The PDK used here is ASAP7 with modified .lib files: the timing, capacitance and power values were changed, while the .lef, .gds and wire RC files are unchanged. All results below are for the modified .lib, and differ from what the original PDK gives.

==> config.mk <==
export PLATFORM = asap7
export DESIGN_NAME = fsm_ascon128_flat
export DESIGN_NICKNAME = d
export VERILOG_FILES = /design/src/rtl/fsm_ascon128_pkg.sv /design/src/rtl/fsm_ascon128_if.sv /design/src/rtl/fsm_ascon128.sv /design/src/flat_wrapper.sv
export SDC_FILE = /design/constraint.sdc
export NUM_CORES = 1
export LEC_CHECK = 0
export BUFFER_PORTS_ARGS = -buffer_cell BUFx2_ASAP7_75t_R
export CAP_MARGIN = 20
export CORE_MARGIN = 1.2
export CORE_UTILIZATION = 52
export CORNER = TC
export DETAILED_ROUTE_END_ITERATION = 8
export HOLD_SLACK_MARGIN = 3.0
export MAX_ROUTING_LAYER = M5
export PLACE_DENSITY = 0.85
export SYNTH_ARGS = -nofsm -noshare
export SYNTH_HDL_FRONTEND = slang
export SYNTH_SLANG_ARGS = --single-unit
export TC_NLDM_LIB_FILES = /design/modified/asap7sc7p5t_AO_RVT_TT_nldm_211120.lib /design/modified/asap7sc7p5t_INVBUF_RVT_TT_nldm_220122.lib /design/modified/asap7sc7p5t_OA_RVT_TT_nldm_211120.lib /design/modified/asap7sc7p5t_SIMPLE_RVT_TT_nldm_211120.lib /design/modified/asap7sc7p5t_SEQ_RVT_TT_nldm_220123.lib
==> constraint.sdc <==
# times in ps, capacitances in fF
create_clock -name clock_i -period 458 [get_ports clock_i]
set_input_delay 45.8 -clock clock_i [delete_from_list [all_inputs] [get_ports clock_i]]
set_output_delay 45.8 -clock clock_i [all_outputs]
set_load 1 [all_outputs]
==> src/rtl/fsm_ascon128_pkg.sv <==
// Shared types and round-counter constants for the ASCON-128 sequencer.
package ascon_pkg;

   typedef enum logic [4:0] {
      IDLE,
      CONF_INIT,
      INIT_RD0,
      INIT_RUN,
      INIT_LAST,
      AD_WAIT,
      AD_RD0,
      AD_RUN,
      AD_LAST,
      PT_WAIT,
      PT_RD0,
      PT_RUN,
      PT_LAST,
      FIN_RD0,
      FIN_RUN,
      FIN_LAST,
      DONE
   } state_t;

   localparam logic [3:0] P12_FIRST     = 4'd0;
   localparam logic [3:0] P6_FIRST      = 4'd6;
   localparam logic [3:0] ROUND_PRELAST = 4'd10;
   localparam logic [3:0] ROUND_LAST    = 4'd11;

endpackage

==> src/rtl/fsm_ascon128_if.sv <==
// Block handshake and status signals between the data source and the sequencer.
interface fsm_ascon128_if;

   logic start_i;
   logic data_valid_i;
   logic last_block_i;
   logic data_ready_o;
   logic busy_o;
   logic end_o;

   modport master (
      output start_i, data_valid_i, last_block_i,
      input  data_ready_o, busy_o, end_o
   );

   modport slave (
      input  start_i, data_valid_i, last_block_i,
      output data_ready_o, busy_o, end_o
   );

endinterface

==> src/rtl/fsm_ascon128.sv <==
// ASCON-128 encryption sequencer: steps init, AD, PT and finalisation, driving the
// external round counter, state-register enable and the datapath XOR injection points.
module fsm_ascon128
   import ascon_pkg::*;
(
   input  logic           clock_i,
   input  logic           resetb_i,
   fsm_ascon128_if.slave  hs,
   input  logic [3:0]     round_i,
   output logic           en_cpt_perm_o,
   output logic           init_p12_o,
   output logic           init_p6_o,
   output logic           input_mode_o,
   output logic           en_reg_state_o,
   output logic           en_xor_data_o,
   output logic           en_xor_key_begin_o,
   output logic           en_xor_key_end_o,
   output logic           en_xor_lsb_o,
   output logic           en_cipher_o,
   output logic           en_tag_o
);

   // state      | meaning
   // IDLE       | waiting for start_i
   // CONF_INIT  | load round counter for the 12-round init permutation
   // *_WAIT     | AD / PT block handshake, counter preload
   // *_RD0      | first round of a phase, data / key injection
   // *_RUN      | middle rounds until round_i reaches 10
   // *_LAST     | final round with phase-specific XORs
   // DONE       | one-cycle completion pulse

   state_t state, state_n;
   logic   last_q;
   logic   data_ready;
   logic   end_pulse;

   always_ff @(posedge clock_i or negedge resetb_i) begin
      if (!resetb_i) begin
         state  <= IDLE;
         last_q <= 1'b0;
      end else begin
         state <= state_n;
         if (state == AD_WAIT && hs.data_valid_i)
            last_q <= hs.last_block_i;
      end
   end

   always_comb begin
      state_n = state;
      case (state)
         IDLE:      if (hs.start_i) state_n = CONF_INIT;
         CONF_INIT: state_n = INIT_RD0;
         INIT_RD0:  state_n = INIT_RUN;
         INIT_RUN:  if (round_i == ROUND_PRELAST) state_n = INIT_LAST;
         INIT_LAST: state_n = AD_WAIT;
         AD_WAIT:   if (hs.data_valid_i) state_n = AD_RD0;
         AD_RD0:    state_n = AD_RUN;
         AD_RUN:    if (round_i == ROUND_PRELAST) state_n = AD_LAST;
         AD_LAST:   state_n = last_q ? PT_WAIT : AD_WAIT;
         PT_WAIT:   if (hs.data_valid_i) state_n = hs.last_block_i ? FIN_RD0 : PT_RD0;
         PT_RD0:    state_n = PT_RUN;
         PT_RUN:    if (round_i == ROUND_PRELAST) state_n = PT_LAST;
         PT_LAST:   state_n = PT_WAIT;
         FIN_RD0:   state_n = FIN_RUN;
         FIN_RUN:   if (round_i == ROUND_PRELAST) state_n = FIN_LAST;
         FIN_LAST:  state_n = DONE;
         DONE:      state_n = IDLE;
         default:   state_n = IDLE;
      endcase
   end

   always_comb begin
      data_ready         = 1'b0;
      end_pulse          = 1'b0;
      en_cpt_perm_o      = 1'b0;
      init_p12_o         = 1'b0;
      init_p6_o          = 1'b0;
      input_mode_o       = 1'b0;
      en_reg_state_o     = 1'b0;
      en_xor_data_o      = 1'b0;
      en_xor_key_begin_o = 1'b0;
      en_xor_key_end_o   = 1'b0;
      en_xor_lsb_o       = 1'b0;
      en_cipher_o        = 1'b0;
      en_tag_o           = 1'b0;
      case (state)
         CONF_INIT: begin
            en_cpt_perm_o = 1'b1;
            init_p12_o    = 1'b1;
         end
         INIT_RD0: begin
            en_cpt_perm_o  = 1'b1;
            en_reg_state_o = 1'b1;
         end
         INIT_RUN, AD_RUN, PT_RUN, FIN_RUN: begin
            en_cpt_perm_o  = 1'b1;
            en_reg_state_o = 1'b1;
            input_mode_o   = 1'b1;
         end
         INIT_LAST: begin
            en_reg_state_o   = 1'b1;
            input_mode_o     = 1'b1;
            en_xor_key_end_o = 1'b1;
         end
         AD_WAIT: begin
            if (hs.data_valid_i) begin
               data_ready    = 1'b1;
               en_cpt_perm_o = 1'b1;
               init_p6_o     = 1'b1;
            end
         end
         AD_RD0, PT_RD0: begin
            en_cpt_perm_o  = 1'b1;
            en_reg_state_o = 1'b1;
            input_mode_o   = 1'b1;
            en_xor_data_o  = 1'b1;
         end
         AD_LAST: begin
            en_reg_state_o = 1'b1;
            input_mode_o   = 1'b1;
            en_xor_lsb_o   = last_q;
         end
         PT_WAIT: begin
            if (hs.data_valid_i) begin
               data_ready    = 1'b1;
               en_cipher_o   = 1'b1;
               en_cpt_perm_o = 1'b1;
               init_p6_o     = !hs.last_block_i;
               init_p12_o    = hs.last_block_i;
            end
         end
         PT_LAST: begin
            en_reg_state_o = 1'b1;
            input_mode_o   = 1'b1;
         end
         FIN_RD0: begin
            en_cpt_perm_o      = 1'b1;
            en_reg_state_o     = 1'b1;
            input_mode_o       = 1'b1;
            en_xor_data_o      = 1'b1;
            en_xor_key_begin_o = 1'b1;
         end
         FIN_LAST: begin
            en_reg_state_o   = 1'b1;
            input_mode_o     = 1'b1;
            en_xor_key_end_o = 1'b1;
            en_tag_o         = 1'b1;
         end
         DONE:    end_pulse = 1'b1;
         default: ;
      endcase
   end

   assign hs.data_ready_o = data_ready;
   assign hs.end_o        = end_pulse;
   assign hs.busy_o       = (state != IDLE);

endmodule
==> src/flat_wrapper.sv <==
// flat-port wrapper written by rule: the top's interface ports become plain ports
module fsm_ascon128_flat import ascon_pkg::*;
  (clock_i, resetb_i, round_i, en_cpt_perm_o, init_p12_o, init_p6_o, input_mode_o, en_reg_state_o, en_xor_data_o, en_xor_key_begin_o, en_xor_key_end_o, en_xor_lsb_o, en_cipher_o, en_tag_o, hs_start_i, hs_data_valid_i, hs_last_block_i, hs_data_ready_o, hs_busy_o, hs_end_o);
  fsm_ascon128_if hs_i ();
  input  logic clock_i;
  input  logic resetb_i;
  input  logic [3:0] round_i;
  output logic en_cpt_perm_o;
  output logic init_p12_o;
  output logic init_p6_o;
  output logic input_mode_o;
  output logic en_reg_state_o;
  output logic en_xor_data_o;
  output logic en_xor_key_begin_o;
  output logic en_xor_key_end_o;
  output logic en_xor_lsb_o;
  output logic en_cipher_o;
  output logic en_tag_o;
  input wire logic [$bits(hs_i.start_i)-1:0] hs_start_i;
  input wire logic [$bits(hs_i.data_valid_i)-1:0] hs_data_valid_i;
  input wire logic [$bits(hs_i.last_block_i)-1:0] hs_last_block_i;
  output wire logic [$bits(hs_i.data_ready_o)-1:0] hs_data_ready_o;
  output wire logic [$bits(hs_i.busy_o)-1:0] hs_busy_o;
  output wire logic [$bits(hs_i.end_o)-1:0] hs_end_o;
  assign hs_i.start_i = hs_start_i;
  assign hs_i.data_valid_i = hs_data_valid_i;
  assign hs_i.last_block_i = hs_last_block_i;
  assign hs_data_ready_o = hs_i.data_ready_o;
  assign hs_busy_o = hs_i.busy_o;
  assign hs_end_o = hs_i.end_o;
  fsm_ascon128 u_core (.clock_i(clock_i), .resetb_i(resetb_i), .hs(hs_i), .round_i(round_i), .en_cpt_perm_o(en_cpt_perm_o), .init_p12_o(init_p12_o), .init_p6_o(init_p6_o), .input_mode_o(input_mode_o), .en_reg_state_o(en_reg_state_o), .en_xor_data_o(en_xor_data_o), .en_xor_key_begin_o(en_xor_key_begin_o), .en_xor_key_end_o(en_xor_key_end_o), .en_xor_lsb_o(en_xor_lsb_o), .en_cipher_o(en_cipher_o), .en_tag_o(en_tag_o));
endmodule
==> asap7_excerpts/config.mk <==
# Excerpt of asap7/config.mk
# A value set with ?= is a default, which the design's own settings replace.
export DONT_USE_CELLS          = *x1p*_ASAP7* *xp*_ASAP7*
export DONT_USE_CELLS          += SDF* ICG*
export PLACE_DENSITY ?= 0.60
export MIN_ROUTING_LAYER       ?= M2
export MIN_CLK_ROUTING_LAYER   ?= M4
export MAX_ROUTING_LAYER       ?= M7
==> asap7_excerpts/tech.lef <==
# Excerpt of asap7/lef/asap7_tech_1x_201209.lef
LAYER M2
  TYPE ROUTING ;
  DIRECTION HORIZONTAL ;
  WIDTH 0.018 ;
  PITCH 0.045 0.036 ;
END M2
LAYER M3
  TYPE ROUTING ;
  DIRECTION VERTICAL ;
  PITCH 0.036 ;
  WIDTH 0.018 ;
END M3
LAYER M4
  TYPE ROUTING ;
  DIRECTION HORIZONTAL ;
  PITCH 0.048 ;
  WIDTH 0.024 ;
END M4
LAYER M5
  TYPE ROUTING ;
  DIRECTION VERTICAL ;
  PITCH 0.048 ;
  WIDTH 0.024 ;
END M5
LAYER M6
  TYPE ROUTING ;
  DIRECTION HORIZONTAL ;
  PITCH 0.064 ;
  WIDTH 0.032 ;
END M6
LAYER M7
  TYPE ROUTING ;
  DIRECTION VERTICAL ;
  PITCH 0.064 ;
  WIDTH 0.032 ;
  TYPE ROUTING ;
  DIRECTION VERTICAL ;
END M7
# Excerpt of asap7/lef/asap7sc7p5t_28_R_1x_220121a.lef
SITE asap7sc7p5t
  CLASS CORE ;
  SIZE 0.054 BY 0.270 ;
END asap7sc7p5t
==> asap7_excerpts/setRC.tcl <==
# Excerpt of asap7/setRC.tcl
# Resistance in kohm and capacitance in fF, per um of wire. Final timing uses extracted values instead.
set_layer_rc -layer M2 -resistance 4.62311E-02 -capacitance 1.84542E-01
set_layer_rc -layer M3 -resistance 3.63251E-02 -capacitance 1.53955E-01
set_layer_rc -layer M4 -resistance 2.03083E-02 -capacitance 1.89434E-01
set_layer_rc -layer M5 -resistance 1.93005E-02 -capacitance 1.71593E-01
set_layer_rc -layer M6 -resistance 1.18619E-02 -capacitance 1.76146E-01
set_layer_rc -layer M7 -resistance 1.25311E-02 -capacitance 1.47030E-01
set_wire_rc -signal -resistance 3.23151E-02 -capacitance 1.73323E-01
set_wire_rc -clock -resistance 5.13971E-02 -capacitance 1.44549E-01
==> asap7_excerpts/modified/cells.lib <==
/* modified .lib (not the original values) */
/* Excerpt of the modified library that the flow read. It holds, for a selection of cell families,
   the type with the most total area after synthesis of run 1. It also covers part of the worst
   setup path after layout of run 1. Delay tables are given for some arcs of that path, cut to the
   rows and columns near its slews and loads. Of an arc's conditions, only those that set its delay
   on the path are kept. Further tables are examples, with their first few index points only. All
   files have the units and conditions of the first. Everything else is left out. */
/* /design/modified/asap7sc7p5t_AO_RVT_TT_nldm_211120.lib (modified) */
library (asap7sc7p5t_AO_RVT_TT_nldm_211120) {
  delay_model : table_lookup;
  capacitive_load_unit (1,ff);
  leakage_power_unit : "1pW";
  time_unit : "1ps";
  voltage_unit : "1V";
  nom_voltage : 0.7;
  lu_table_template (delay_template_7x7_x1) {
    variable_1 : input_net_transition;
    variable_2 : total_output_net_capacitance;
  }
  power_lut_template (power_template_7x7_x1) {
    variable_1 : input_transition_time;
    variable_2 : total_output_net_capacitance;
  }
  cell (AO21x1_ASAP7_75t_R) {
    area : 0.08748;
    leakage_power () {
      value : 52.1732;
    }
    pin (Y) {
      direction : output;
      function : "(A1 * A2) + (B)";
      max_capacitance : 46.08;
      timing () {
        related_pin : "B";
        timing_sense : positive_unate;
        timing_type : combinational;
        when : "(!A1 * A2)";
        cell_fall (delay_template_7x7_x1) {
          index_1 ("10, 20, 40");
          index_2 ("0.72, 1.44, 2.88");
          values ( \
            "34.1905, 38.9203, 47.0788", \
            "38.157, 42.8553, 51.0272", \
            "44.8596, 49.7164, 58.0211" \
          );
        }
      }
      internal_power () {
        related_pin : "B";
        when : "(!A1 * !A2)";
        rise_power (power_template_7x7_x1) {
          index_1 ("5, 10");
          index_2 ("0.72, 1.44");
          values ( \
            "0.134426, 0.139818", \
            "0.128893, 0.13398" \
          );
        }
      }
    }
    pin (A1) {
      direction : input;
      capacitance : 0.500422;
      rise_capacitance : 0.500422;
      fall_capacitance : 0.492731;
    }
    pin (A2) {
      direction : input;
      capacitance : 0.513018;
      rise_capacitance : 0.513018;
      fall_capacitance : 0.512649;
    }
    pin (B) {
      direction : input;
      capacitance : 0.513663;
      rise_capacitance : 0.508059;
      fall_capacitance : 0.513663;
    }
  }
  cell (AO32x1_ASAP7_75t_R) {
    area : 0.11664;
    pin (Y) {
      direction : output;
      function : "(A1 * A2 * A3) + (B1 * B2)";
      max_capacitance : 46.08;
      timing () {
        related_pin : "B1";
        timing_sense : positive_unate;
        timing_type : combinational;
        when : "(A1 * A2 * !A3 * B2)";
        cell_fall (delay_template_7x7_x1) {
          index_1 ("10, 20");
          index_2 ("0.72, 1.44");
          values ( \
            "45.7971, 51.2659", \
            "50.3177, 55.6458" \
          );
        }
      }
    }
    pin (A1) {
      direction : input;
      capacitance : 0.452159;
      rise_capacitance : 0.44866;
      fall_capacitance : 0.452159;
    }
    pin (A2) {
      direction : input;
      capacitance : 0.375185;
      rise_capacitance : 0.375185;
      fall_capacitance : 0.371864;
    }
    pin (A3) {
      direction : input;
      capacitance : 0.418794;
      rise_capacitance : 0.418794;
      fall_capacitance : 0.414946;
    }
    pin (B1) {
      direction : input;
      capacitance : 0.398746;
      rise_capacitance : 0.398746;
      fall_capacitance : 0.398733;
    }
    pin (B2) {
      direction : input;
      capacitance : 0.36102;
      rise_capacitance : 0.36102;
      fall_capacitance : 0.355927;
    }
  }
}
/* /design/modified/asap7sc7p5t_INVBUF_RVT_TT_nldm_220122.lib (modified) */
library (asap7sc7p5t_INVBUF_RVT_TT_nldm_211120) {
  lu_table_template (delay_template_7x7_x1) {
    variable_1 : input_net_transition;
    variable_2 : total_output_net_capacitance;
  }
  cell (BUFx2_ASAP7_75t_R) {
    area : 0.0729;
    leakage_power () {
      value : 47.7491;
    }
    pin (Y) {
      direction : output;
      function : "A";
      max_capacitance : 92.16;
      timing () {
        related_pin : "A";
        timing_sense : positive_unate;
        timing_type : combinational;
        cell_fall (delay_template_7x7_x1) {
          index_1 ("10, 20");
          index_2 ("1.44, 2.88");
          values ( \
            "17.9373, 20.67", \
            "21.2125, 23.869" \
          );
        }
      }
    }
    pin (A) {
      direction : input;
      capacitance : 0.657163;
      rise_capacitance : 0.657163;
      fall_capacitance : 0.657103;
    }
  }
  cell (INVx1_ASAP7_75t_R) {
    area : 0.04374;
    leakage_power () {
      value : 19.4403;
    }
    pin (Y) {
      direction : output;
      function : "!A";
      max_capacitance : 46.08;
      timing () {
        related_pin : "A";
        timing_sense : negative_unate;
        timing_type : combinational;
        cell_fall (delay_template_7x7_x1) {
          index_1 ("80, 160");
          index_2 ("2.88, 5.76, 11.52");
          values ( \
            "32.2007, 45.7282, 65.9951", \
            "43.0345, 61.8165, 89.3653" \
          );
        }
      }
    }
    pin (A) {
      direction : input;
      capacitance : 0.576533;
      rise_capacitance : 0.576533;
      fall_capacitance : 0.576272;
    }
  }
}
/* /design/modified/asap7sc7p5t_OA_RVT_TT_nldm_211120.lib (modified) */
library (asap7sc7p5t_OA_RVT_TT_nldm_211120) {
  lu_table_template (delay_template_7x7_x1) {
    variable_1 : input_net_transition;
    variable_2 : total_output_net_capacitance;
  }
  cell (OA21x2_ASAP7_75t_R) {
    area : 0.10206;
    leakage_power () {
      value : 67.5724;
    }
    pin (Y) {
      direction : output;
      function : "(A1 * B) + (A2 * B)";
      max_capacitance : 92.16;
      timing () {
        related_pin : "A1";
        timing_sense : positive_unate;
        timing_type : combinational;
        cell_rise (delay_template_7x7_x1) {
          index_1 ("5, 10");
          index_2 ("1.44, 2.88");
          values ( \
            "25.6626, 30.1495", \
            "27.513, 31.9968" \
          );
        }
      }
    }
    pin (A1) {
      direction : input;
      capacitance : 0.488122;
      rise_capacitance : 0.481488;
      fall_capacitance : 0.488122;
    }
    pin (A2) {
      direction : input;
      capacitance : 0.514704;
      rise_capacitance : 0.513853;
      fall_capacitance : 0.514704;
    }
    pin (B) {
      direction : input;
      capacitance : 0.503936;
      rise_capacitance : 0.503936;
      fall_capacitance : 0.497298;
    }
  }
}
/* /design/modified/asap7sc7p5t_SIMPLE_RVT_TT_nldm_211120.lib (modified) */
library (asap7sc7p5t_SIMPLE_RVT_TT_nldm_211120) {
  lu_table_template (delay_template_7x7_x1) {
    variable_1 : input_net_transition;
    variable_2 : total_output_net_capacitance;
  }
  power_lut_template (power_template_7x7_x1) {
    variable_1 : input_transition_time;
    variable_2 : total_output_net_capacitance;
  }
  cell (AND2x2_ASAP7_75t_R) {
    area : 0.08748;
    leakage_power () {
      value : 97.3609;
    }
    pin (Y) {
      direction : output;
      function : "(A * B)";
      max_capacitance : 92.16;
      timing () {
        related_pin : "B";
        timing_sense : positive_unate;
        timing_type : combinational;
        cell_fall (delay_template_7x7_x1) {
          index_1 ("10, 20");
          index_2 ("1.44, 2.88");
          values ( \
            "28.5631, 32.8571", \
            "33.634, 37.9002" \
          );
        }
      }
      internal_power () {
        related_pin : "B";
        rise_power (power_template_7x7_x1) {
          index_1 ("5, 10, 20");
          index_2 ("1.44, 2.88, 5.76");
          values ( \
            "0.14358, 0.15008, 0.156736", \
            "0.140806, 0.147235, 0.154044", \
            "0.135811, 0.139542, 0.145479" \
          );
        }
      }
    }
    pin (A) {
      direction : input;
      capacitance : 0.531659;
      rise_capacitance : 0.531659;
      fall_capacitance : 0.517113;
    }
    pin (B) {
      direction : input;
      capacitance : 0.578954;
      rise_capacitance : 0.578627;
      fall_capacitance : 0.578954;
    }
  }
  cell (MAJx2_ASAP7_75t_R) {
    area : 0.13122;
    leakage_power () {
      value : 86.522;
    }
    pin (Y) {
      direction : output;
      function : "(A * B) + (A * C) + (B * C)";
      max_capacitance : 92.16;
      timing () {
        related_pin : "A";
        timing_sense : positive_unate;
        timing_type : combinational;
        cell_rise (delay_template_7x7_x1) {
          index_1 ("5, 10, 20");
          index_2 ("1.44, 2.88, 5.76");
          values ( \
            "28.1304, 33.122, 41.5975", \
            "30.0453, 35.027, 43.502", \
            "34.2442, 39.2065, 47.6805" \
          );
        }
      }
    }
    pin (A) {
      direction : input;
      capacitance : 0.537856;
      rise_capacitance : 0.537529;
      fall_capacitance : 0.537856;
    }
    pin (B) {
      direction : input;
      capacitance : 1.01494;
      rise_capacitance : 1.00689;
      fall_capacitance : 1.01494;
    }
    pin (C) {
      direction : input;
      capacitance : 0.863109;
      rise_capacitance : 0.863109;
      fall_capacitance : 0.86236;
    }
  }
  cell (NAND2x2_ASAP7_75t_R) {
    area : 0.1458;
    leakage_power () {
      value : 87.5861;
    }
    pin (Y) {
      direction : output;
      function : "(!A) + (!B)";
      max_capacitance : 92.16;
      timing () {
        related_pin : "A";
        timing_sense : negative_unate;
        timing_type : combinational;
        cell_rise (delay_template_7x7_x1) {
          index_1 ("5, 10, 20");
          index_2 ("1.44, 2.88, 5.76");
          values ( \
            "10.2049, 13.2107, 18.8689", \
            "11.8815, 14.8462, 20.6811", \
            "15.4896, 18.5031, 24.2905" \
          );
        }
      }
    }
    pin (A) {
      direction : input;
      capacitance : 1.55686;
      rise_capacitance : 1.55686;
      fall_capacitance : 1.49651;
    }
    pin (B) {
      direction : input;
      capacitance : 1.65201;
      rise_capacitance : 1.65089;
      fall_capacitance : 1.65201;
    }
  }
  cell (NOR2x1_ASAP7_75t_R) {
    area : 0.08748;
    leakage_power () {
      value : 57.444;
    }
    pin (Y) {
      direction : output;
      function : "(!A * !B)";
      max_capacitance : 46.08;
      timing () {
        related_pin : "A";
        timing_sense : negative_unate;
        timing_type : combinational;
        cell_rise (delay_template_7x7_x1) {
          index_1 ("5, 10");
          index_2 ("0.72, 1.44, 2.88");
          values ( \
            "15.4786, 20.1577, 29.3757", \
            "17.9862, 22.7023, 31.9682" \
          );
        }
      }
    }
    pin (A) {
      direction : input;
      capacitance : 1.15156;
      rise_capacitance : 1.1083;
      fall_capacitance : 1.15156;
    }
    pin (B) {
      direction : input;
      capacitance : 1.16976;
      rise_capacitance : 1.16976;
      fall_capacitance : 1.16692;
    }
  }
  cell (OR3x1_ASAP7_75t_R) {
    area : 0.08748;
    leakage_power () {
      value : 68.1627;
    }
    pin (Y) {
      direction : output;
      function : "(A) + (B) + (C)";
      max_capacitance : 46.08;
      timing () {
        related_pin : "A";
        timing_sense : positive_unate;
        timing_type : combinational;
        cell_rise (delay_template_7x7_x1) {
          index_1 ("5, 10");
          index_2 ("0.72, 1.44, 2.88");
          values ( \
            "22.2188, 27.3295, 37.0418", \
            "25.0173, 30.1183, 39.8459" \
          );
        }
      }
    }
    pin (A) {
      direction : input;
      capacitance : 0.603339;
      rise_capacitance : 0.603339;
      fall_capacitance : 0.6012;
    }
    pin (B) {
      direction : input;
      capacitance : 0.564123;
      rise_capacitance : 0.552578;
      fall_capacitance : 0.564123;
    }
    pin (C) {
      direction : input;
      capacitance : 0.564415;
      rise_capacitance : 0.551792;
      fall_capacitance : 0.564415;
    }
  }
  cell (TIEHIx1_ASAP7_75t_R) {
    area : 0.04374;
    leakage_power () {
      value : 0.385807;
    }
    pin (H) {
      direction : output;
      function : "1";
    }
  }
  cell (XNOR2x2_ASAP7_75t_R) {
    area : 0.16038;
    leakage_power () {
      value : 127.73;
    }
    pin (Y) {
      direction : output;
      function : "(A * B) + (!A * !B)";
      max_capacitance : 92.16;
      timing () {
        related_pin : "A";
        timing_sense : positive_unate;
        timing_type : combinational;
        when : "B";
        cell_rise (delay_template_7x7_x1) {
          index_1 ("5, 10, 20");
          index_2 ("1.44, 2.88");
          values ( \
            "23.0144, 26.8985", \
            "24.2279, 28.1114", \
            "26.5906, 30.4612" \
          );
        }
      }
    }
    pin (A) {
      direction : input;
      capacitance : 0.982382;
      rise_capacitance : 0.978077;
      fall_capacitance : 0.982382;
    }
    pin (B) {
      direction : input;
      capacitance : 0.949751;
      rise_capacitance : 0.949751;
      fall_capacitance : 0.844128;
    }
  }
}
/* /design/modified/asap7sc7p5t_SEQ_RVT_TT_nldm_220123.lib (modified) */
library (asap7sc7p5t_SEQ_RVT_TT_nldm_220123) {
  lu_table_template (delay_template_7x7) {
    variable_1 : input_net_transition;
    variable_2 : total_output_net_capacitance;
  }
  power_lut_template (passive_power_template_7x1) {
    variable_1 : input_transition_time;
  }
  cell (DFFASRHQNx1_ASAP7_75t_R) {
    area : 0.37908;
    leakage_power () {
      value : 184.675;
    }
    pin (QN) {
      direction : output;
      function : "IQN";
      max_capacitance : 46.08;
      timing () {
        related_pin : "CLK";
        timing_sense : non_unate;
        timing_type : rising_edge;
        cell_rise (delay_template_7x7) {
          index_1 ("10, 20, 40");
          index_2 ("5.76, 11.52");
          values ( \
            "87.3055, 113.526", \
            "90.9328, 117.176", \
            "96.9571, 123.174" \
          );
        }
      }
    }
    pin (CLK) {
      direction : input;
      capacitance : 0.439754;
      rise_capacitance : 0.439754;
      fall_capacitance : 0.438041;
      internal_power () {
        when : "(!D * !RESETN * !SETN * !QN)";
        rise_power (passive_power_template_7x1) {
          index_1 ("5, 10, 20");
          values ( \
            "0.301726, 0.298442, 0.292928" \
          );
        }
      }
    }
    pin (D) {
      direction : input;
      capacitance : 0.533595;
      rise_capacitance : 0.533595;
      fall_capacitance : 0.530817;
    }
    pin (RESETN) {
      direction : input;
      capacitance : 0.7028;
      rise_capacitance : 0.7028;
      fall_capacitance : 0.700458;
    }
    pin (SETN) {
      direction : input;
      capacitance : 1.02548;
      rise_capacitance : 1.02338;
      fall_capacitance : 1.02548;
    }
    ff (IQN,IQNN) {
      clear : "!SETN";
      clocked_on : "CLK";
      next_state : "!D";
      preset : "!RESETN";
    }
  }
}
The following results are with the modified .lib, not the original.
### Yosys cells after proc, flatten, opt, wreduce, memory -nomap -nowiden

Index checks and enable logic that the tools add are counted.

| word-level totals | value |
|---|---|
| memory bits (writable) | 0 |
| memories | 0 |
| flip-flop bits (word level) | 6 |
| ROM bits | 0 |
| latch bits | 0 |
| word-level logic and storage cells | 63 |

| cells by class | value |
|---|---|
| shift operators | 0 |
| eq/ne operators | 24 |
| multiplexer cells | 26 |
| div/mod/pow operators | 0 |
| multiply operators | 0 |
| add/subtract/negate cells | 0 |
| bitwise gates (word level) | 0 |
| order comparisons | 0 |
| reduce and logical (&&, ||, !) cells | 11 |

Operators by type and width:

| kind | count |
|---|---|
| case mux 5 bit (16 select lines) | 1 |
| == test 5 x 4 -> 1 bit (second input constant) | 8 |
| 2-to-1 mux 5 bit | 7 |
| == test 5 x 3 -> 1 bit (second input constant) | 4 |
| 2-to-1 mux 1 bit | 13 |
| OR reduction 12 bit | 1 |
| OR reduction 11 bit | 1 |
| == test 5 x 2 -> 1 bit (second input constant) | 2 |
| OR reduction 9 bit | 1 |
| inequality test 2 x 1 -> 1 bit (second input constant) | 4 |
| AND reduction 7 bit | 1 |
| inequality test 2 bit (second input constant) | 3 |
| case mux 1 bit (2 select lines) | 3 |
| == test 5 x 1 -> 1 bit (second input constant) | 1 |
| == test 5 bit (second input constant) | 1 |
| zero test 5 bit | 1 |
| nonzero test 5 bit | 1 |
| == test 4 bit (second input constant) | 1 |
| 2-to-1 mux 4 bit | 1 |
| OR reduction 2 bit | 2 |
| 2-to-1 mux 3 bit | 1 |
| OR reduction 3 bit | 1 |
| logical AND 1 bit | 1 |
| zero test 1 bit | 1 |

### Longest topological paths before layout

Gate-level depths: netlist of run 1.

| depth | value |
|---|---|
| word-level depth | 3 |
| gate-level depth with buffers | 7 |
| gate-level depth less buffers | 5 |

### Worst setup path before layout of run 1

OpenSTA, ideal clock, no wires.

| path | value |
|---|---|
| path type | register to register |
| start | reg u_core.state[2] |
| end | reg u_core.state[1] |
| cell stages (with the launch flop) | 7 |
| setup time | 19.8 ps |
| path slack | 93.2 ps |
| buffers on the path | 1 |
| arrival time | 345.0 ps |
| period minus slack after synthesis | 364.8 ps |
| required time | 438.2 ps |
| cells stage by stage | DFFASRHQNx1 > NOR2x1 > XNOR2x2 > AO32x2 > NOR2x2 > AO33x2 > BUFx3 |

| on the way | value |
|---|---|
| word-level cells in the longest chain between the ends | 3 |
| elaborated cells between the ends (all ways) | 25 |
| classes of those cells | eq/ne: 22; mux: 1; reduce/logical: 2 |

RTL lines:

| element | line | source |
|---|---|---|
| start: declaration | fsm_ascon128.sv:32 | `state_t state, state_n;` |
| start signal: assignment | fsm_ascon128.sv:42 | `state <= state_n;` |
| == test 5 x 4 -> 1 bit, or another cell as far along | fsm_ascon128.sv:50 | `case (state)` |
| inequality test 2 x 1 -> 1 bit (no source line) / inequality test 2 bit (equally long branches) | n/a |  |
| AND reduction 7 bit (no source line) | n/a |  |

Parallel ways exist; a longest one is shown, timed or not.
A chain may end at the register's enable or synchronous reset.

### Final worst setup path of run 1

| path | value |
|---|---|
| start | reg u_core.state[1] |
| end | out en_xor_data_o |

| on the way | value |
|---|---|
| word-level cells in the longest chain between the ends | 3 |
| elaborated cells between the ends (all ways) | 5 |
| classes of those cells | eq/ne: 3; mux: 1; reduce/logical: 1 |

RTL lines:

| element | line | source |
|---|---|---|
| == test 5 x 3 -> 1 bit / == test 5 x 4 -> 1 bit (equally long branches) | fsm_ascon128.sv:86 | `case (state)` |
| OR reduction 3 bit (no source line) (*) | n/a |  |
| 2-to-1 mux 1 bit (*) | fsm_ascon128.sv:86 |  |
| end: declaration | flat_wrapper.sv:13 | `output logic en_xor_data_o;` |

Every way passes the cells marked *; elsewhere a longest branch is shown, timed or not.

### Cells and area after synthesis of run 1, for the excerpt's cell types

Instances and area:

| cell | count | area (sq um) |
|---|---|---|
| DFFASRHQNx1 | 6 | 2.274 |
| AND2x2 | 10 | 0.875 |
| AO21x1 | 9 | 0.787 |
| OA21x2 | 7 | 0.714 |
| INVx1 | 11 | 0.481 |
| NOR2x1 | 4 | 0.350 |
| OR3x1 | 4 | 0.350 |
| AO32x1 | 2 | 0.233 |
| BUFx2 | 3 | 0.219 |
| XNOR2x2 | 1 | 0.160 |
| NAND2x2 | 1 | 0.146 |
| MAJx2 | 1 | 0.131 |
| TIEHIx1 | 1 | 0.044 |
| types not in the excerpt (16) | 29 | 3.368 |
| all cells | 89 | 10.133 |

### Cell delays on the worst setup path of the routed design of run 1

Loads are pin plus wire capacitance. Wire resistance can move a delay away from a plain table lookup.

| launch | value |
|---|---|
| path type | register to output |
| launch clock arrival | 33.0 ps |

Arc by arc:

| cell | arc | edge in and out | input wire delay (ps) | input transition (ps) | output load (fF) | arc delay (ps) |
|---|---|---|---|---|---|---|
| DFFASRHQNx1 | CLK to QN | rise to rise | 0.0 | 11.8 | 8.81 | 101.6 |
| INVx1 | A to Y | rise to fall | 0.6 | 99.3 | 5.02 | 45.6 |
| AND3x1 | C to Y | fall to fall | 0.4 | 56.4 | 0.66 | 39.7 |
| AO21x1 | B to Y | fall to fall | 0.1 | 12.6 | 0.53 | 34.0 |
| AO32x1 | B1 to Y | fall to fall | 0.1 | 13.7 | 0.76 | 47.8 |
| AND2x2 | B to Y | fall to fall | 0.1 | 19.2 | 0.68 | 31.0 |
| BUFx2 | A to Y | fall to fall | 0.0 | 11.0 | 1.12 | 17.6 |

| at the end point | value |
|---|---|
| arrival time | 351.6 ps |
| required time | 412.2 ps |
| path slack | 60.6 ps |

The following results are with the modified .lib, not the original.
==> results of run 1 <==
[synthesized netlist by cell type (2+ instances only)]
master	instances	share of area
AND4x1	2	0.020
DFFASRHQNx1	6	0.22
AND4x2	3	0.035
AND3x1	9	0.078
INVx1	11	0.047
BUFx3	2	0.017
NOR2x2	2	0.029
OR3x1	4	0.035
BUFx2	3	0.022
AO32x1	2	0.023
AO21x1	9	0.078
OA21x2	7	0.071
AND2x2	10	0.086
NOR2x1	4	0.035
[routing by layer]
layer  vias up  part of all wire
M5           0             0.043
M6           0                 0
M4          10              0.13
M7           -                 0
M3          56              0.51
M1         366                 -
M2         470              0.32
[timing repair]
| item | in CTS | in global routing |
|---|---|---|
| setup buffers | 0 | 0 |
| hold buffers | 0 | 1 |
| hold endpoints to repair | 0 | 6 |
[sequential cells by signal, indices dropped and copies added, names as in the netlist]
name / flops
u_core.last_q: 1
u_core.state: 5
[area by class of cell]
| type | instances | area [µm²] | area share |
|---|---|---|---|
| multi-input combinational | 65 | 6.79 | 0.525 |
| tap | 30 | 0.875 | 0.0676 |
| timing repair buffer | 27 | 2.03 | 0.157 |
| clock buffer | 3 | 0.219 | 0.0169 |
| sequential | 6 | 2.27 | 0.176 |
| tie | 6 | 0.262 | 0.0203 |
| inverter | 11 | 0.481 | 0.0372 |
[stage by stage]
stage               std cells  utilization  total power [µW]  cell area, µm²  hold slack (ps)
CTS                       147        0.735               205            12.9             3.20
finish                    148        0.739               205            12.9             16.0
global placement          144        0.723               191            12.6             38.6
detailed placement        144        0.723               194            12.6             39.3
global route              148        0.739               214            12.9             16.8
floorplan                  94            -               172            10.4             22.9
[path summary, 6_finish.rpt]
kind / start / end / cells past startpoint
max reg2reg: u_core.state[1] / u_core.state[1] / 5
min in group clock_i: hs_last_block_i / u_core.last_q / 2
max: u_core.state[1] / en_xor_data_o / 6
min: resetb_i / u_core.state[1] / 2
max in group asynchronous: resetb_i / u_core.state[3] / 2
min reg2reg: u_core.state[3] / u_core.state[3] / 2
[layout by cell type, fill, tap and decap left out, drive strengths merged]
cell type   n
BUF        30
INV        11
AND2       10
AND3       10
AO21        9
OA21        7
DFFASRHQN   6
TIEHI       6
NOR2        6
AND4        5
OR3         4
AO32        3
NAND2       1
XOR2        1
MAJ         1
AO221       1
OA211       1
AOI211      1
OR4         1
XNOR2       1
AOI21       1
AO33        1
OAI21       1
[power groups by stage]
stage / clock network [µW] / registers [µW] / logic, µW
final: 10.8 / 37.5 / 156
after floorplan: 0 / 37.1 / 135
after CTS: 10.7 / 37.4 / 156
after global routing: 11.3 / 38.0 / 165
after detailed placement: 0 / 37.8 / 156
after global placement: 0 / 37.6 / 154
[cells by family after synthesis]
family | count (synthesis) | share of synthesized area
buf+inv | 17 | 0.101
other cells | 1 | 0.00432
xor+xnor | 2 | 0.0317
compound gates | 25 | 0.265
simple gates | 37 | 0.361
fa+ha+maj | 1 | 0.0129
flops | 6 | 0.224
[worst max-delay path, stage by stage (launching register included)]
cell and delay, ps:
DFFASRHQNx1 102, INVx1 46, AND3x1 40, AO21x1 34, AO32x1 48, AND2x2 31, BUFx2 18
==> run metrics, run 1 <==
status=completed; clock buffer depth=2; DPL Wire Length=184 µm; pin count of the biggest net entering global routing=15; Final Hold Fails=0; slew margin rel.=0.690; M4 wire len=29 µm; fillers=106; ys async rst share=1.00; M4 Use GR=0.0171; Net Switching=91.6 µW; number of port buffers=22; crit start category=register; M3 GRT Util=0.136; Fmax=2.52 GHz; M2 GRT Util=0.140; IO Count=23; Worst Hold Class=in -> async; Detailed Route Iter0 Violations=16; Clock Latency Late Sink=33 ps; H-tree Lvls=1; P_int=113 µW; Lkg Pwr=0.00503 µW; die area=46.4 µm²; register area share after synthesis=0.224; Final ANT Viol Nets=0; DRT Pass-1 Iters=3; Sequential Power Share=0.183; crit path kind=reg -> out; total core area=17.5 µm²; Final setup viols=0; share of cells above drive strength 1=0.508; Synth Register Bits=6; via count=902; Final Cycle Share=0.868; Post-Syn Instances=89; switching power share of the total=0.447; post-CTS resize count=0; combinational share of power=0.764; ant diodes=0; first-pass GRT wire length=370 µm; Worst Slack Setup Final=60.6 ps; Power Density=15800 nW/µm²; vias per std cell=6.09; RD Place Congestion=0.489; M3 Routed Length=117 µm; prevailing post-synth register cell=DFFASRHQNx1; Tot GR Track Use=0.0861; largest fanout on the critical path=11; pre-CTS setup slack=80.5 ps; CTS tree=built; max-cap violations=0; drt wl/cell=1.56 µm; Setup TNS Final=0 ps; VDD IR max=4150 µV; Root Buffer=BUFx2; global route overflow=0; syn_area_per_cell=0.114 µm²; Routed WL=231 µm; area delta synth->final=27.6%; CTS buffer count=3; Final Slew Violations=0; Fin Clk Skew=1.77 ps; Top Usage Layer GRT=M2; Clk pwr share=0.053; Synth warnings=1; synthesized cell area=10.1 µm²; nets@finish=129; DRC=0; Crit. End Element=output pin; Yosys cell types=29; vias in the first global route=837; Rows=15; # clock sinks=6; Die H=6.81 µm; worst slew pin tran=99.3 ps; arrival time at the worst endpoint=352 ps; fin crit period=397 ps; Worst EP required=412 ps; RSZ-0062 raised after global routing=no; clk slew on worst S/H paths=12 ps; Die Width=6.81 µm; Initial Utilization=0.579; Worst R2R Setup Slack=84 ps; DRT M2 WL=74 µm
Note: power is estimated with default switching activity, not from simulation.
==> run 2: changes to the inputs <==
- RECOVER_POWER: default -> 100
The following results are with the modified .lib, not the original.
==> run 2 against run 1 <==
Count of clock-buffer cells in the layout unchanged. Clock power about the same. Non-clock buffer count unchanged. Cell area down 1.7%. Core utilization down 1.3 points. Clock skew down 0.27 ps. Power down 2.0%. First-iteration DRC count unchanged. Final cell count unchanged. Die area unchanged. Routed wire length up 1.3%. Sequential cell count unchanged.
==> run metrics, run 2 (synthesis results as in run 1) <==
Power Density=15800 nW/µm²; Die H=6.81 µm; Worst Slack Setup Final=58.9 ps; Worst Hold Class=in -> async; CTS buffer count=3; pin count of the biggest net entering global routing=15; Crit path max-delay family=compound AO/OA/AOI/OAI gates; Detailed Route Iter0 Violations=16; Final ANT Viol Nets=0; Critical Path Max Stage Delay=80 ps; commonest non-fill, non-tap cell in the layout=BUFx2; ant diodes=0; global route overflow=0; Final Hold Fails=0; clk slew on worst S/H paths=11 ps; buffers and inverters on the worst path=2; first-pass GRT wire length=370 µm; Final Slew Violations=0; share of cells above drive strength 1=0.483; DRT Pass-1 Iters=2; Routed WL=234 µm; Initial Utilization=0.579; Rows=15; vias in the first global route=837; crit start category=register; RD Place Congestion=0.489; postcts setup bufs=0; area delta synth->final=25.5%; Die Width=6.81 µm; # clock sinks=6; area of the multi-input gates=6.60 µm²; number of port buffers=22; max reg flops=5; Final setup viols=0; fillers=107; Worst EP required=485 ps; crit-path cells=BUFx2 -> INVx1 -> AND3x1 -> AO32x1 -> NOR2x2 -> AO33x2; fin crit period=399 ps; Slowest-stage cell, CP=AO32x1; Fmax=2.51 GHz; Final Cycle Share=0.871; Root Buffer=BUFx2; Tot GR Track Use=0.0861; H-tree Lvls=1; arrival time at the worst endpoint=426 ps; Clock Latency Late Sink=33 ps; max-cap violations=0; IO Count=23; worst slew pin tran=95.7 ps; DPL Wire Length=184 µm; Lkg Pwr=0.00488 µW; Fin Clk Skew=1.50 ps; slew margin rel.=0.701; RSZ-0062 raised after global routing=no; via count=938; drt wl/cell=1.58 µm; Crit. End Element=register; largest reg by FF count=u_core.state; FF-to-FF Start=u_core.state[0]; crit path kind=reg -> reg; die area=46.4 µm²; Setup TNS Final=0 ps; Largest regs=u_core.state (5), u_core.last_q (1); most frequent cells in the layout=BUFx2, INVx1, AND2x2, AND3x1, AO21x1; register area=2.27 µm²; pre-CTS setup slack=80.5 ps; nets@finish=129; status=completed; CTS tree=built; largest fanout on the critical path=14; clock buffer depth=2; worst setup path startpoint=u_core.state[0]; DRC=0; VDD IR max=4060 µV; total core area=17.5 µm²; vias per std cell=6.34
==> run 2: per-stage QoR <==
step	instance area [µm²]	cells	util	hold slack (ps)	total power, µW
detailed placement	12.6	144	0.723	39.3	194
CTS	12.9	147	0.735	3.20	205
floorplan	10.4	94	-	22.9	172
global placement	12.6	144	0.723	38.6	191
global route	12.7	148	0.727	16.8	210
finish	12.7	148	0.727	16.7	201
==> run 2: cell type report <==
class                      count  area share
multi-input combinational     65       0.519
sequential                     6       0.179
timing repair buffer          27       0.157
tap                           30      0.0688
inverter                      11      0.0378
tie                            6      0.0206
clock buffer                   3      0.0172
==> run 2: power by group <==
part / switching, µW / internal [µW]
Combinational: 76.4 / 76.4
Clock: 5.85 / 4.86
Sequential: 8.50 / 28.7
==> run 2: worst register-to-register path: cells and delay by family (launching register included) <==
kind | cells | stage delay (ps)
AOI/OAI and AO/OA | 2 | 155
and+or+nand+nor | 2 | 111
buffers and inverters | 2 | 69
DFF | 1 | 58
==> run 2: worst paths after layout <==
check / to / slack [ps] / cells after the start
worst min-delay path: u_core.state[1] / 17 / 2
min in group clock_i: u_core.last_q / 51 / 2
worst max register to register: u_core.state[1] / 59 / 6
worst min register to register: u_core.state[3] / 98 / 2
worst max-delay path: u_core.state[1] / 59 / 6
max in group asynchronous: u_core.state[3] / 426 / 2
==> run 2: timing repair <==
| item | in CTS | in global routing |
|---|---|---|
| endpoints found under the hold margin | 0 | 6 |
| resized for setup | 0 | 0 |
| hold buffers | 0 | 1 |
| endpoints found under the setup margin | 0 | 0 |
==> run 2: metal layers <==
metal,up-vias,routed length [µm],part of all wire,global-route usage
M4,11,28,0.12,0.0171
M6,0,0,0,-
M7,-,0,0,-
M1,366,-,-,-
M5,0,10,0.043,0.0284
M2,486,78,0.33,0.140
M3,75,117,0.50,0.136
==> run 3: changes to the inputs <==
- CORE_ASPECT_RATIO: default -> 0.8
- CORE_UTILIZATION: 52 -> 40
- HOLD_SLACK_MARGIN: 3.0 -> default
- PLACE_DENSITY: 0.85 -> 0.7
The following results are with the modified .lib, not the original.
==> run 3 against run 2 <==
Die area rose by 19%. Clock power is essentially flat. Critical path depth is the same. Combinational power is essentially flat. Non-clock buffer count fell by 1. Maximum frequency grew 1.2%. First-iteration DRC count increased by 13%. Via count shrank 0.21%. Sequential cell count unchanged.
==> run metrics, run 3 (synthesis results as in run 1) <==
CTS tree=built; worst slew pin tran=94.3 ps; placed inst area=12.7 µm²; CTS Hold Buffers Added=0; nets@finish=128; M4 wire len=25 µm; VDD IR max=5780 µV; fin crit period=394 ps; max-cap violations=0; area of the multi-input gates=6.60 µm²; clock buffer depth=2; die area=55.4 µm²; vias per std cell=6.28; area delta synth->final=25.5%; pin count of the biggest net entering global routing=15; Worst Hold Class=in -> async; Fmax=2.54 GHz; status=completed; H-tree Lvls=1; via count=936; # clock sinks=6; Die H=6.90 µm; register area=2.27 µm²; first-pass GRT wire length=385 µm; design area=12.7 µm²; crit path kind=reg -> out; Root Buffer=BUFx2; Final Cycle Share=0.861; global route overflow=0; arrival time at the worst endpoint=349 ps; clk slew on worst S/H paths=11 ps; Routed WL=237 µm; Rows=16; FF-to-FF Start=u_core.state[1]; Crit. End Element=output pin; Initial Utilization=0.422; DRT Pass-1 Iters=2; crit start category=register; Final Hold Fails=0; Worst R2R Setup Slack=79 ps; fillers=150; Worst EP required=412 ps; Power Density=15800 nW/µm²; R2R Path End=u_core.state[1]; number of port buffers=22; Lkg Pwr=0.00487 µW; DRT M2 WL=86 µm; post-CTS resize count=0; M3 Routed Length=113 µm; postcts setup bufs=0; Final Slew Violations=0; commonest non-fill, non-tap cell in the layout=BUFx2; Reg2Reg Depth=5; ant diodes=0; Final ANT Viol Nets=0; Setup TNS Final=0 ps; largest fanout on the critical path=11; IO Count=23; RSZ-0062 raised after global routing=no; Tot GR Track Use=0.0687; vias in the first global route=820; DRC=0; max reg flops=5; Clock Latency Late Sink=32 ps; drt wl/cell=1.59 µm; Detailed Route Iter0 Violations=18; RD Place Congestion=0.503; Largest regs=u_core.state (5), u_core.last_q (1); largest reg by FF count=u_core.state; Fin Clk Skew=1.30 ps; slew margin rel.=0.705; share of cells above drive strength 1=0.479; Die Width=8.03 µm; Final setup viols=0; DPL Wire Length=196 µm; total core area=24.0 µm²; most frequent cells in the layout=BUFx2, INVx1, AND2x2, AND3x1, AO21x1; CTS buffer count=3
## run 3: changes by cell type in the layout (fill, tap and decap cells not counted), sizes merged
cell / before / now
BUF: 30 / 29
## run 3: metrics by stage
| step | hold WS, ps | total power (µW) | setup slack [ps] | utilization | cells |
|---|---|---|---|---|---|
| after floorplan | 22.9 | 172 | 93.2 | - | 94 |
| after global placement | 38.9 | 192 | 87.8 | 0.529 | 146 |
| after detailed placement | 39.1 | 194 | 80.5 | 0.529 | 146 |
| after CTS | 3.27 | 205 | 63.4 | 0.538 | 149 |
| after global routing | 2.36 | 210 | 52.9 | 0.529 | 149 |
| final | 2.98 | 201 | 63.6 | 0.529 | 149 |
## run 3: worst max-delay path: stages (launching register included)
cell and delay [ps]:
DFFASRHQNx1 99, INVx1 46, AND3x1 40, AO21x1 34, AO32x1 47, AND2x2 31
BUFx2 18
## run 3: worst max path at each step
stage / from / endpoint / slack [ps] / cells after the start
after global placement: u_core.state[1] / u_core.state[1] / 88 / 5
after detailed placement: u_core.state[1] / u_core.state[1] / 81 / 5
final: u_core.state[1] / en_xor_data_o / 64 / 6
after CTS: u_core.state[1] / en_xor_data_o / 63 / 6
after floorplan: u_core.state[2] / u_core.state[1] / 93 / 6
after global routing: u_core.state[1] / en_xor_data_o / 53 / 6
## run 3: metal layers
layer | share of wire | global-route usage | up-vias
M1 | - | - | 364
M2 | 0.36 | 0.124 | 490
M3 | 0.48 | 0.0969 | 69
M4 | 0.11 | 0.0224 | 13
M5 | 0.046 | 0.0135 | 0
M6 | 0 | - | 0
M7 | 0 | - | -
## run 3: report_power, final
group	switching [µW]	internal [µW]
logic	75.9	76.8
clock network	5.63	4.86
registers	9.23	28.7
total	90.7	110
## run 3: area by class of cell
class,instances,area share
Clock buffer,3,0.0172
Inverter,11,0.0378
Multi-Input combinational cell,65,0.519
Sequential cell,6,0.179
Tap cell,32,0.0734
Tie cell,6,0.0206
Timing Repair Buffer,26,0.153
